**src/rtl/ac_param.sv**
```systemverilog
// Parametrised accumulator with an opcode datapath, status flags, optional signed
// saturation and a circular LIFO undo history of the last DEPTH pre-op values.
module ac_param #(
  parameter int WIDTH = 8,
  parameter int DEPTH = 4,
  parameter int SAT   = 0
) (
  input  logic                       clk,
  input  logic                       reset_n,
  input  logic                       op_valid,
  input  logic [2:0]                 op,
  input  logic [WIDTH-1:0]           Z,
  output logic [WIDTH-1:0]           AC,
  output logic                       carry,
  output logic                       overflow,
  output logic                       zero,
  output logic                       negative,
  output logic [$clog2(DEPTH+1)-1:0] hist_count,
  output logic                       err
);

  localparam int CW = $clog2(DEPTH + 1);
  localparam int PW = (DEPTH > 1) ? $clog2(DEPTH) : 1;

  localparam logic [2:0] OP_NOP  = 3'b000;
  localparam logic [2:0] OP_LOAD = 3'b001;
  localparam logic [2:0] OP_ADD  = 3'b010;
  localparam logic [2:0] OP_SUB  = 3'b011;
  localparam logic [2:0] OP_CLR  = 3'b100;
  localparam logic [2:0] OP_UNDO = 3'b101;
  localparam logic [2:0] OP_AND  = 3'b110;
  localparam logic [2:0] OP_OR   = 3'b111;

  localparam logic [WIDTH-1:0] MAX_POS = {1'b0, {(WIDTH-1){1'b1}}};
  localparam logic [WIDTH-1:0] MAX_NEG = {1'b1, {(WIDTH-1){1'b0}}};
  localparam logic [CW-1:0]    DEPTH_C = CW'(DEPTH);
  localparam logic [PW-1:0]    LAST_C  = PW'(DEPTH - 1);

  logic [WIDTH-1:0] ac_r;
  logic             carry_r;
  logic             ovf_r;
  logic             err_r;
  logic [CW-1:0]    cnt_r;
  logic [PW-1:0]    wp_r;
  logic [WIDTH-1:0] hist_r [DEPTH];

  logic [WIDTH:0]   sum_s;
  logic [WIDTH:0]   diff_s;
  logic             add_ovf_s;
  logic             sub_ovf_s;
  logic [WIDTH-1:0] sat_val_s;
  logic [PW-1:0]    wp_inc_s;
  logic [PW-1:0]    wp_dec_s;
  logic [WIDTH-1:0] ac_n_s;
  logic             carry_n_s;
  logic             ovf_n_s;
  logic             err_n_s;
  logic             push_s;
  logic             pop_s;

  assign sum_s     = {1'b0, ac_r} + {1'b0, Z};
  assign diff_s    = {1'b0, ac_r} - {1'b0, Z};
  assign add_ovf_s = (ac_r[WIDTH-1] == Z[WIDTH-1]) && (sum_s[WIDTH-1] != ac_r[WIDTH-1]);
  assign sub_ovf_s = (ac_r[WIDTH-1] != Z[WIDTH-1]) && (diff_s[WIDTH-1] != ac_r[WIDTH-1]);
  // Overflow always points away from AC's sign, so AC's sign picks the clamp value.
  assign sat_val_s = ac_r[WIDTH-1] ? MAX_NEG : MAX_POS;
  assign wp_inc_s  = (wp_r == LAST_C) ? {PW{1'b0}} : (wp_r + PW'(1));
  assign wp_dec_s  = (wp_r == {PW{1'b0}}) ? LAST_C : (wp_r - PW'(1));

  // Next accumulator, flags and history action for the sampled op.
  always_comb begin
    ac_n_s    = ac_r;
    carry_n_s = carry_r;
    ovf_n_s   = ovf_r;
    err_n_s   = 1'b0;
    push_s    = 1'b0;
    pop_s     = 1'b0;
    if (op_valid) begin
      case (op)
        OP_LOAD: begin
          ac_n_s = Z; carry_n_s = 1'b0; ovf_n_s = 1'b0; push_s = 1'b1;
        end
        OP_ADD: begin
          carry_n_s = sum_s[WIDTH];
          ovf_n_s   = add_ovf_s;
          ac_n_s    = ((SAT != 0) && add_ovf_s) ? sat_val_s : sum_s[WIDTH-1:0];
          push_s    = 1'b1;
        end
        OP_SUB: begin
          carry_n_s = diff_s[WIDTH];
          ovf_n_s   = sub_ovf_s;
          ac_n_s    = ((SAT != 0) && sub_ovf_s) ? sat_val_s : diff_s[WIDTH-1:0];
          push_s    = 1'b1;
        end
        OP_CLR: begin
          ac_n_s = {WIDTH{1'b0}}; carry_n_s = 1'b0; ovf_n_s = 1'b0; push_s = 1'b1;
        end
        OP_AND: begin
          ac_n_s = ac_r & Z; carry_n_s = 1'b0; ovf_n_s = 1'b0; push_s = 1'b1;
        end
        OP_OR: begin
          ac_n_s = ac_r | Z; carry_n_s = 1'b0; ovf_n_s = 1'b0; push_s = 1'b1;
        end
        OP_UNDO: begin
          if (cnt_r != {CW{1'b0}}) begin
            ac_n_s = hist_r[wp_dec_s]; carry_n_s = 1'b0; ovf_n_s = 1'b0; pop_s = 1'b1;
          end else begin
            err_n_s = 1'b1;
          end
        end
        OP_NOP:  begin end
        default: begin end
      endcase
    end else begin
      err_n_s = 1'b0;
    end
  end

  // State update; the write pointer wraps so a full history overwrites its oldest entry.
  always_ff @(posedge clk or negedge reset_n) begin
    if (!reset_n) begin
      ac_r    <= {WIDTH{1'b0}};
      carry_r <= 1'b0;
      ovf_r   <= 1'b0;
      err_r   <= 1'b0;
      cnt_r   <= {CW{1'b0}};
      wp_r    <= {PW{1'b0}};
      for (int i = 0; i < DEPTH; i++) hist_r[i] <= {WIDTH{1'b0}};
    end else begin
      ac_r    <= ac_n_s;
      carry_r <= carry_n_s;
      ovf_r   <= ovf_n_s;
      err_r   <= err_n_s;
      if (push_s) begin
        hist_r[wp_r] <= ac_r;
        wp_r         <= wp_inc_s;
        cnt_r        <= (cnt_r == DEPTH_C) ? cnt_r : (cnt_r + CW'(1));
      end else if (pop_s) begin
        wp_r  <= wp_dec_s;
        cnt_r <= cnt_r - CW'(1);
      end else begin
        wp_r  <= wp_r;
        cnt_r <= cnt_r;
      end
    end
  end

  assign AC         = ac_r;
  assign carry      = carry_r;
  assign overflow   = ovf_r;
  assign err        = err_r;
  assign hist_count = cnt_r;
  assign zero       = (ac_r == {WIDTH{1'b0}});
  assign negative   = ac_r[WIDTH-1];

endmodule

```
**config.mk**
```make
export PLATFORM = ihp-sg13g2
export DESIGN_NAME = ac_param
export DESIGN_NICKNAME = d
export VERILOG_FILES = /design/src/rtl/ac_param.sv
export SDC_FILE = /design/constraint.sdc
export NUM_CORES = 1
export LEC_CHECK = 0
export ABC_AREA = 1
export BUFFER_PORTS_ARGS = -buffer_cell sg13g2_buf_4
export CAP_MARGIN = 20
export CORE_MARGIN = 35
export CORE_UTILIZATION = 25
export CTS_CLUSTER_SIZE = 8
export DETAILED_ROUTE_END_ITERATION = 10
export PLACE_DENSITY = 0.51
export SLEW_MARGIN = 10
export SYNTH_ARGS = -nofsm -noshare
export SYNTH_HDL_FRONTEND = slang
export SYNTH_SLANG_ARGS = --single-unit
```
**constraint.sdc**
```tcl
create_clock -name clk -period 2.5 [get_ports clk]
set_input_delay 0.375 -clock clk [delete_from_list [all_inputs] [get_ports clk]]
set_output_delay 0.375 -clock clk [all_outputs]
set_load 0.03 [all_outputs]
```
==> reports/metrics.yaml, run 1 <==
power_density_nw_per_um2: 497.1
syn_area_sq_um: 5151
final-hold-violation-count: 0
worstMarginPinSlew_ns: 0.3792
end_kind: "flip-flop"
antenna_cells: 0
postCtsResizedCells: 0
fp-row-count: 37
die_w_microns: 213.5
route.metal3.wl_mm: 5.240
metal2_length_mm: 6.302
fin_crit_sh: 0.6223
ys_seq_elements: 48
ctsHoldBuffers: 0
ys_types: 23
syn-num-nets: 393
worst_path_max_delay_cell: "buf_1"
syn_inst: 379
dp_hpwl_mm: 9.385
criticalPathCategory: "in2reg"
grt_max_degree: 9
clk_latency_ns: 0.18
area_delta_synth_final_pct: 14.23
rsz0062_at_grt: "false"
status: "finished, final reports clean"
finish.net_count: 450
dpl.cell_count: 425
io_buffer_count: 29
min_path_type: "reg2reg"
grt_pass1_vias: 2700
ir_drop_uv: 3952
crit_path_max_fanout: 8
firstDrtPassIters: 4
cts_buffers: 9
drive_above_1_share: 0.1452
yosysWarnings: 1
drc: 0
avgSynthCellArea_sq_um: 13.59
grt_usage: 0.03525
via_count: 2695
grt_overflow: 0
routed_via_density: 6.210
finalCriticalPeriod_ns: 1.556
antenna_found_initial: 0
fp.dieH_microns: 213.5
cp-start-kind: "input port"
crit_chain: "buf_4, inv_1, nor3_1, buf_1, nor2_1, nand2_2, inv_1, nand2_1, buf_1, buf_1, nand2_1, o21ai_1"
leakagePower_nw: 905.6
cts_tree: "done"
slowest_delay_ns: 0.18
nFillCells: 1385
grt_pass1_wl_mm: 18.34
num_io_pins: 30
root_buffer: "buf_8"
arrival_ns: 1.60
critPathRequiredTime_ns: 2.54
dieArea_sq_um: 45600
taps: 0
cpMostUsedCell: "buf_1"
finalNonFillerCells: 434
gp_congestion: 0.4829
cts_max_level: 3
fin_setup_tns_ns: 0
first_iter_violations: 123
dr.max_layer_used: "Metal4"
max_cap_violations: 0
max-clock-path-buffers: 2
worst-r2r-cell-count: 17
metal4_length_microns: 133
routed_wl_mm: 11.68
ys_seq_area_frac: 0.4566
start_util: 0.2575
slew_headroom: 0.8488
core_sq_um: 20010
cts.sinks: 48
drv_fanout: 0
ant_nets: 0
setup_viol: 0
holdPathStages: 2
skew_ns: 0.006482
slew_violations: 0
fmaxAchievable_ghz: 0.6428
routedWlPerCell_microns: 26.91
clk_pin_slew_ns: 0.03
cts_setup_buffers: 0
-- kinds of logic after synthesis --
logic type | count (synthesis) | share of synthesized area
xor gates and xnor gates | 6 | 0.01691
DFF | 48 | 0.4566
and+or+nand+nor | 174 | 0.2790
buffers and inverters | 54 | 0.06412
AOI/OAI and AO/OA | 97 | 0.1834
-- synth_stat cells, drive strengths merged --
| master | n | share of area |
|---|---|---|
| a21oi | 22 | 0.039 |
| nand3 | 24 | 0.042 |
| a21o | 3 | 0.0074 |
| xor2 | 2 | 0.0056 |
| nand4 | 2 | 0.0042 |
| o21ai | 46 | 0.081 |
| nand2b | 4 | 0.0070 |
| xnor2 | 4 | 0.011 |
| a221oi | 2 | 0.0056 |
| dfrbpq | 48 | 0.46 |
| nand2 | 103 | 0.16 |
| nor2 | 28 | 0.039 |
| inv | 48 | 0.051 |
| nor2b | 4 | 0.0070 |
| nor4 | 1 | 0.0021 |
| a22oi | 24 | 0.051 |
| buf | 6 | 0.013 |
| nor3 | 8 | 0.016 |
-- layer usage --
metal / global-route usage / vias to the layer above
Metal5: 0 / -
Metal4: 0 / 0
Metal3: 0.05768 / 32
Metal2: 0.08620 / 1244
Metal1: - / 1419
-- worst paths after layout --
path / start / endpoint / slack, ns
max: op[0] / hist_r[28] / 0.94
min: hist_r[11] / hist_r[11] / 0.29
max reg2reg: AC[1] / AC[7] / 0.95
min reg2reg: hist_r[11] / hist_r[11] / 0.29
max in group asynchronous: reset_n / hist_count[1] / 1.39
min in group asynchronous: reset_n / AC[4] / 0.38
-- registers in the layout (all words and copies together), names as in the netlist --
name        cells
overflow        1
wp_r            2
hist_count      3
hist_r         32
err             1
AC              8
carry           1
-- cells in the final DEF, fill, tap and decap left out --
master / instances
buf_8: 9
nor2_1: 28
inv_2: 1
o21ai_1: 46
nor2b_1: 4
nand4_1: 2
a21oi_1: 22
nand2b_1: 4
dfrbpq_1: 48
buf_1: 23
a21o_1: 3
nor3_2: 1
nand2_2: 23
nor3_1: 7
inv_1: 47
nor4_1: 1
xnor2_1: 4
nand2_1: 80
buf_4: 29
a221oi_1: 2
a22oi_1: 24
xor2_1: 2
nand3_1: 24
-- stage by stage --
stage | hold slack, ns | power [mW] | cell area [sq um] | worst slack (ns) | utilization
4_1_cts | 0.2906 | 2.944 | 5884 | 0.9475 | 0.2941
3_5_place_dp | 0.2811 | 2.482 | 5672 | 0.7737 | 0.2835
2_1_floorplan | 0.2682 | 2.159 | 5151 | 1.053 | -
5_1_grt | 0.3007 | 3.098 | 5884 | 0.7822 | 0.2941
6_report | 0.2879 | 2.925 | 5884 | 0.9443 | 0.2941
3_3_place_gp | 0.2795 | 2.476 | 5672 | 0.8151 | 0.2835
-- report_power, final --
| part | switching [mW] | internal [mW] |
|---|---|---|
| clock | 0.196 | 0.265 |
| sequential | 0.144 | 1.47 |
| combinational | 0.534 | 0.314 |
-- area by class of cell --
type                    count  area [sq um]  area share
inverters                  48         263.1     0.04471
repair buffers             52         587.9     0.09991
clock buffers               9         212.3     0.03608
multi-input cells         277          2469      0.4197
flip-flops and latches     48          2351      0.3996
-- worst max-delay path, delay by kind of cell --
kind / cells / cell delay, ns
and+or+nand+nor: 5 / 0.44
buffers and inverters: 6 / 0.73
AOI/OAI and AO/OA: 1 / 0.04
Power figures use the tool's default switching activity.
==> inputs of run 2 (changes only) <==
==> constraint.sdc (replaced) <==
create_clock -name clk -period 1.45 [get_ports clk]
set_input_delay 0.2175 -clock clk [delete_from_list [all_inputs] [get_ports clk]]
set_output_delay 0.2175 -clock clk [all_outputs]
set_load 0.03 [all_outputs]
==> run 2 against run 1 <==
  * Global-route usage increased by 0.059 points
  * Clock power increased by 73%
  * Core utilization is 1.4 points higher
  * Clock skew fell by 0.0024 ns
  * Sequential share of layout area fell by 1.7 points
  * Critical path type is now reg2reg
  * Via count is 3.0% higher
  * Sequential cell count unchanged
  * Register-to-register slack worse by 0.84 ns
  * Largest power group unchanged
  * Design area rose by 4.7%
==> reports/metrics.yaml, run 2 (synthesis gave the netlist of run 1 again) <==
worst_path_max_delay_cell: "dfrbpq_2"  # was buf_1
cts.sinks: 48  # unchanged
grt_pass1_vias: 2874  # was 2,700
finalNonFillerCells: 462  # was 434
slew_headroom: 0.8714  # was 0.8488
grt_pass1_wl_mm: 18.60  # was 18.34 mm
dp_hpwl_mm: 9.641  # was 9.385 mm
gp_congestion: 0.4821  # was 0.4829
fp.dieH_microns: 213.5  # unchanged
max-clock-path-buffers: 2  # unchanged
slew_violations: 0  # unchanged
leakagePower_nw: 888.4  # was 905.6 nW
cpMostUsedCell: "nand2_2"  # was buf_1
dieArea_sq_um: 45600  # unchanged
power_density_nw_per_um2: 835.1  # was 497.1 nW/um^2
cts_tree: "done"  # unchanged
multi_input_area_sq_um: 2500  # was 2469 sq um
taps: 0  # unchanged
dpl.cell_count: 448  # was 425
start_util: 0.2575  # unchanged
min_path_type: "in2reg"  # was reg2reg
status: "finished, final reports clean"  # unchanged
setup_viol: 0  # unchanged
routedWlPerCell_microns: 25.95  # was 26.91 microns
clkPwrFrac: 0.155  # was 0.158
via_count: 2776  # was 2,695
root_buffer: "buf_8"  # unchanged
routed_via_density: 6.009  # was 6.210
clk_pin_slew_ns: 0.03  # about the same
nFillCells: 1381  # was 1,385
routed_wl_mm: 11.99  # was 11.68 mm
die_w_microns: 213.5  # unchanged
grt_usage: 0.03584  # was 0.03525
final-hold-violation-count: 0  # unchanged
fp-row-count: 37  # unchanged
firstDrtPassIters: 4  # unchanged
fin_util: 0.3079  # was 0.2941
finish.net_count: 478  # was 450
worstMarginPinSlew_ns: 0.3224  # was 0.3792 ns
skew_ns: 0.004040  # was 0.006482 ns
drc: 0  # unchanged
swShare: 0.2996  # was 0.2987
seq_power_share: 0.539  # was 0.552
criticalPathCategory: "reg2reg"  # was in2reg
fmaxAchievable_ghz: 0.7462
core_sq_um: 20010  # unchanged
comb_power_share: 0.306  # was 0.290
first_iter_violations: 123  # unchanged
drv_fanout: 0  # unchanged
clk_latency_ns: 0.18  # about the same
critPathRequiredTime_ns: 1.51  # was 2.54 ns
antenna_cells: 0  # unchanged
slowest_delay_ns: 0.22  # was 0.18 ns
regMostFlops: "hist_r"  # unchanged
regArea_sq_um: 2355  # was 2351 sq um
crit_path_max_fanout: 6  # was 8
arrival_ns: 1.40  # was 1.60 ns
grt_max_degree: 9  # unchanged
crit_chain: "xnor2_1, nand2_2, nand2_2, nand2_2, nand2_2, nand2_2, nand2_2, nand2_2, nand2_2, nand2_2, nand2_2, nand2_2, nand3_1, nand2_1, nor2b_1, nor3_2, nor2b_1"  # was buf_4, inv_1, nor3_1, buf_1, nor2_1, nand2_2, inv_1, nand2_1, buf_1, buf_1, nand2_1, o21ai_1
fin_crit_sh: 0.9242
antenna_found_initial: 0  # unchanged
final_common_cell: "nand2_1"  # unchanged
num_io_pins: 30  # unchanged
mostFrequentLayoutCells: "nand2_1 (79), inv_1 (47), dfrbpq_1 (46), o21ai_1 (46), buf_1 (44)"  # was nand2_1 (80), dfrbpq_1 (48), inv_1 (47), o21ai_1 (46), buf_4 (29)
cts_max_level: 3  # unchanged
ant_nets: 0  # unchanged
end_kind: "flip-flop"  # unchanged
ir_drop_uv: 7971  # was 3952 uV
finalCriticalPeriod_ns: 1.340
area_delta_synth_final_pct: 19.58  # was 14.23%
max_cap_violations: 0  # unchanged
largest_register_ffs: 32  # unchanged
cts_buffers: 9  # unchanged
cp-start-kind: "flip-flop"  # was input port
io_buffer_count: 29  # unchanged
p_sw_mw: 1.541  # was 0.8736 mW
grt_overflow: 0  # unchanged
intPower_mw: 3.602  # was 2.050 mW
drive_above_1_share: 0.1688  # was 0.1452
[run 2: cell count changes in the layout (fill, tap and decap cells not counted), moves of 2 or more]
cell,previous run,this run
a21oi_1,22,19
buf_4,29,31
a21oi_2,0,3
buf_2,0,4
dfrbpq_1,48,46
buf_1,23,44
dfrbpq_2,0,2
[run 2: metrics by stage]
step	worst slack, ns	area (sq um)	power (mW)	TNS, ns	hold WS (ns)
2_1_floorplan	0.02472	5151	3.723	0	0.2682
3_3_place_gp	-0.05212	5877	4.331	-0.1461	0.2785
5_1_grt	-0.01074	6160	5.452	-0.01593	0.2096
6_report	0.1099	6160	5.144	0	0.2226
3_5_place_dp	-0.008768	5877	4.349	-0.008768	0.2817
4_1_cts	0.05923	6089	5.153	0	0.2038
[run 2: critical path, delay by kind of cell (launching register included)]
kind	cells	cell delay [ns]
AND/OR/NAND/NOR	16	0.86
flip-flops	1	0.22
XOR/XNOR	1	0.14
[run 2: path summary, 6_finish.rpt]
kind / startpoint / to / slack [ns] / depth (start not counted)
worst min-delay path: op_valid / err / 0.22 / 3
worst min register to register: hist_r[0] / hist_r[0] / 0.29 / 2
worst max register to register: AC[1] / AC[7] / 0.11 / 17
worst max-delay path: AC[1] / AC[7] / 0.11 / 17
min in group asynchronous: reset_n / hist_r[21] / 0.26 / 1
max in group asynchronous: reset_n / hist_r[14] / 0.77 / 3
[run 2: what timing repair did]
item                                    in CTS  in global routing
resized for setup                            0                  8
hold buffers                                 0                  0
setup buffers                                0                  5
endpoints found under the setup margin       0                  4
endpoints found under the hold margin        0                  0
[run 2: power by group through the flow]
stage / registers, mW / clock network [mW] / logic, mW
2_1_floorplan: 2.82 / 0 / 0.902
3_3_place_gp: 2.79 / 0 / 1.55
3_5_place_dp: 2.79 / 0 / 1.56
4_1_cts: 2.78 / 0.813 / 1.56
5_1_grt: 2.82 / 0.856 / 1.77
6_report: 2.77 / 0.796 / 1.57
[run 2: metal layers]
| metal | vias up | global-route usage | routed length (microns) |
|---|---|---|---|
| Metal5 | - | 0 | 0 |
| Metal4 | 0 | 0 | 102 |
| Metal3 | 28 | 0.05874 | 5292 |
| Metal2 | 1276 | 0.08754 | 6594 |
| Metal1 | 1472 | - | - |
[run 2: final cells by class]
class                   instances  share of cell area
inverters                      48             0.04271
repair buffers                 80              0.1346
multi-input cells             277              0.4059
clock buffers                   9             0.03446
flip-flops and latches         48              0.3823
==> inputs of run 3 (changes only) <==
--- a/config.mk
+++ b/config.mk
@@ -12,7 +12,6 @@
 export CORE_UTILIZATION = 25
 export CTS_CLUSTER_SIZE = 8
 export DETAILED_ROUTE_END_ITERATION = 10
-export PLACE_DENSITY = 0.51
 export SLEW_MARGIN = 10
 export SYNTH_ARGS = -nofsm -noshare
 export SYNTH_HDL_FRONTEND = slang
==> run 3 against run 2 <==
  * Worst hold slack got worse by 0.0042 ns
  * Non-clock buffer count down 4
  * Sequential power about the same
  * First-iteration DRC count grew 14%
  * Clock power down 2.6%
  * Cell count fell by 0.87%
  * Sequential share of layout area is 0.19 points higher
  * Routed wire length fell by 1.0%
  * Sequential cell count unchanged
  * Clock-buffer cell count is the same
==> reports/metrics.yaml, run 3 (synthesis gave the netlist of run 1 again) <==
multi_input_area_sq_um: 2477  # was 2500 sq um
setup_slack_ns: 0.1197  # was 0.1099 ns
regArea_sq_um: 2353  # was 2355 sq um
max_cap_violations: 0  # unchanged
setup_viol: 0  # unchanged
dieArea_sq_um: 45600  # unchanged
comb_power_share: 0.308  # was 0.306
finalCriticalPeriod_ns: 1.330  # was 1.340 ns
die_w_microns: 213.5  # unchanged
slew_violations: 0  # unchanged
cts.sinks: 48  # unchanged
critical-path-top-delay-family: "simple AND/OR/NAND/NOR gates"  # unchanged
nFillCells: 1364  # was 1,381
io_buffer_count: 29  # unchanged
routed_via_density: 6.168  # was 6.009
cp-start-kind: "flip-flop"  # unchanged
leakagePower_nw: 894.2  # was 888.4 nW
status: "finished, final reports clean"  # unchanged
final_common_cell: "nand2_1"  # unchanged
whs_ns: 0.2185  # was 0.2226 ns
fp.dieH_microns: 213.5  # unchanged
cts_buffers: 9  # unchanged
skew_ns: 0.002433  # was 0.004040 ns
area_delta_synth_final_pct: 18.92  # was 19.58%
grt_pass1_vias: 2795  # was 2,874
antenna_found_initial: 0  # unchanged
largest_register_ffs: 32  # unchanged
taps: 0  # unchanged
arrival_ns: 1.39  # was 1.40 ns
fmaxAchievable_ghz: 0.7517  # was 0.7462 GHz
ir_drop_uv: 12800  # was 7971 uV
final-hold-violation-count: 0  # unchanged
root_buffer: "buf_8"  # unchanged
drive_above_1_share: 0.1616  # was 0.1688
swShare: 0.2986  # was 0.2996
regMostFlops: "hist_r"  # unchanged
drc: 0  # unchanged
routed_wl_mm: 11.87  # was 11.99 mm
num_io_pins: 30  # unchanged
grt_max_degree: 9  # unchanged
fp-row-count: 37  # unchanged
cts_tree: "done"  # unchanged
place_worst_setup_slack_ns: 0.01730  # was -0.008768 ns
firstDrtPassIters: 4  # unchanged
start_util: 0.2575  # unchanged
grt_usage: 0.03550  # was 0.03584
path_buf_inv: 0  # unchanged
holdPathStages: 3  # unchanged
hold_start: "op_valid"  # unchanged
worstMarginPinSlew_ns: 0.2738  # was 0.3224 ns
slew_headroom: 0.8908  # was 0.8714
cts_max_level: 3  # unchanged
antenna_cells: 0  # unchanged
cpMostUsedCell: "nand2_2"  # unchanged
dp_hpwl_mm: 9.745  # was 9.641 mm
worst-r2r-cell-count: 16  # was 17
clkPwrFrac: 0.151  # was 0.155
dpl.cell_count: 448  # unchanged
p_sw_mw: 1.533  # was 1.541 mW
regToRegSetupSlack_ns: 0.12  # was 0.11 ns
finish.net_count: 474  # was 478
via_count: 2825  # was 2,776
whs_endpoint: "err"  # unchanged
r2r_end: "AC[7]"  # unchanged
gp_congestion: 0.4823  # was 0.4821
seq_power_share: 0.541  # was 0.539
power_density_nw_per_um2: 838.3  # was 835.1 nW/um^2
first_iter_violations: 140  # was 123
grt_overflow: 0  # unchanged
drv_fanout: 0  # unchanged
min_path_type: "in2reg"  # unchanged
criticalPathCategory: "reg2reg"  # unchanged
fin_crit_sh: 0.9175  # was 0.9242
max-clock-path-buffers: 2  # unchanged
finalNonFillerCells: 458  # was 462
routedWlPerCell_microns: 25.91  # was 25.95 microns
crit_path_max_fanout: 4  # was 6
worst_path_max_delay_cell: "dfrbpq_1"  # was dfrbpq_2
fin_setup_tns_ns: 0  # unchanged
slowest_delay_ns: 0.22  # about the same
power_mw: 5.135  # was 5.144 mW
clk_latency_ns: 0.17  # was 0.18 ns
critPathRequiredTime_ns: 1.51  # about the same
crit_chain: "nand2_2, o21ai_1, nand2_2, nand2_1, nand2_2, nand2_1, nand2_1, nand2_2, nand2_2, nand2_2, nand2_2, nand2_2, nand2_1, a21oi_1, nor3_2, nor2b_1"  # was xnor2_1, nand2_2, nand2_2, nand2_2, nand2_2, nand2_2, nand2_2, nand2_2, nand2_2, nand2_2, nand2_2, nand2_2, nand3_1, nand2_1, nor2b_1, nor3_2, nor2b_1
end_kind: "flip-flop"  # unchanged
clk_pin_slew_ns: 0.03  # about the same
ant_nets: 0  # unchanged
core_sq_um: 20010  # unchanged
grt_pass1_wl_mm: 18.53  # was 18.60 mm
intPower_mw: 3.600  # was 3.602 mW
rr_startpoint: "AC[0]"  # was AC[1]
mostFrequentLayoutCells: "nand2_1 (79), dfrbpq_1 (47), inv_1 (47), o21ai_1 (46), buf_1 (39)"  # was nand2_1 (79), inv_1 (47), dfrbpq_1 (46), o21ai_1 (46), buf_1 (44)
run 3: routing by layer:
layer,GRT usage,vias to the layer above,wire length (microns)
Metal1,-,1472,-
Metal2,0.08898,1283,6343
Metal3,0.05624,70,5180
Metal4,0.0001914,0,343
Metal5,0,-,0
run 3: cell type report:
class,instances,share of cell area
Clock buffer,9,0.03466
Inverter,48,0.04295
Multi-Input combinational cell,277,0.4043
Sequential cell,48,0.3842
Timing Repair Buffer,76,0.1339
run 3: how the worst max path moves through the flow:
stage                      from  endpoint  slack, ns  cells after the start
after floorplan           AC[1]     AC[7]       0.02                     17
after global placement     Z[2]     AC[7]       0.06                     18
after detailed placement   Z[2]     AC[7]       0.02                     18
after CTS                 AC[2]     AC[7]       0.09                     17
after global routing      AC[1]     AC[7]      -0.01                     17
final                     AC[0]     AC[7]       0.12                     16
run 3: power by group through the flow:
stage          Combinational (mW)  Clock (mW)  Sequential (mW)
3_5_place_dp                 1.57           0             2.79
6_report                     1.58       0.775             2.78
2_1_floorplan               0.902           0             2.82
4_1_cts                      1.58       0.794             2.78
3_3_place_gp                 1.53           0             2.78
5_1_grt                      1.77       0.836             2.82
run 3: worst min-delay path, delay by kind of cell:
| kind | cells | cell delay, ns |
|---|---|---|
| and+or+nand+nor | 1 | 0.04 |
| buffers and inverters | 2 | 0.10 |
run 3: through the flow:
step	area (sq um)	util
after global placement	5897	0.2948
after global routing	6125	0.3062
after floorplan	5151	-
after detailed placement	5897	0.2948
final	6125	0.3062
after CTS	6109	0.3054
run 3: what timing repair did:
action / in CTS / in global routing
resized for setup: 0 / 3
setup endpoints to repair: 0 / 4
setup buffers: 0 / 1
hold buffers: 0 / 0
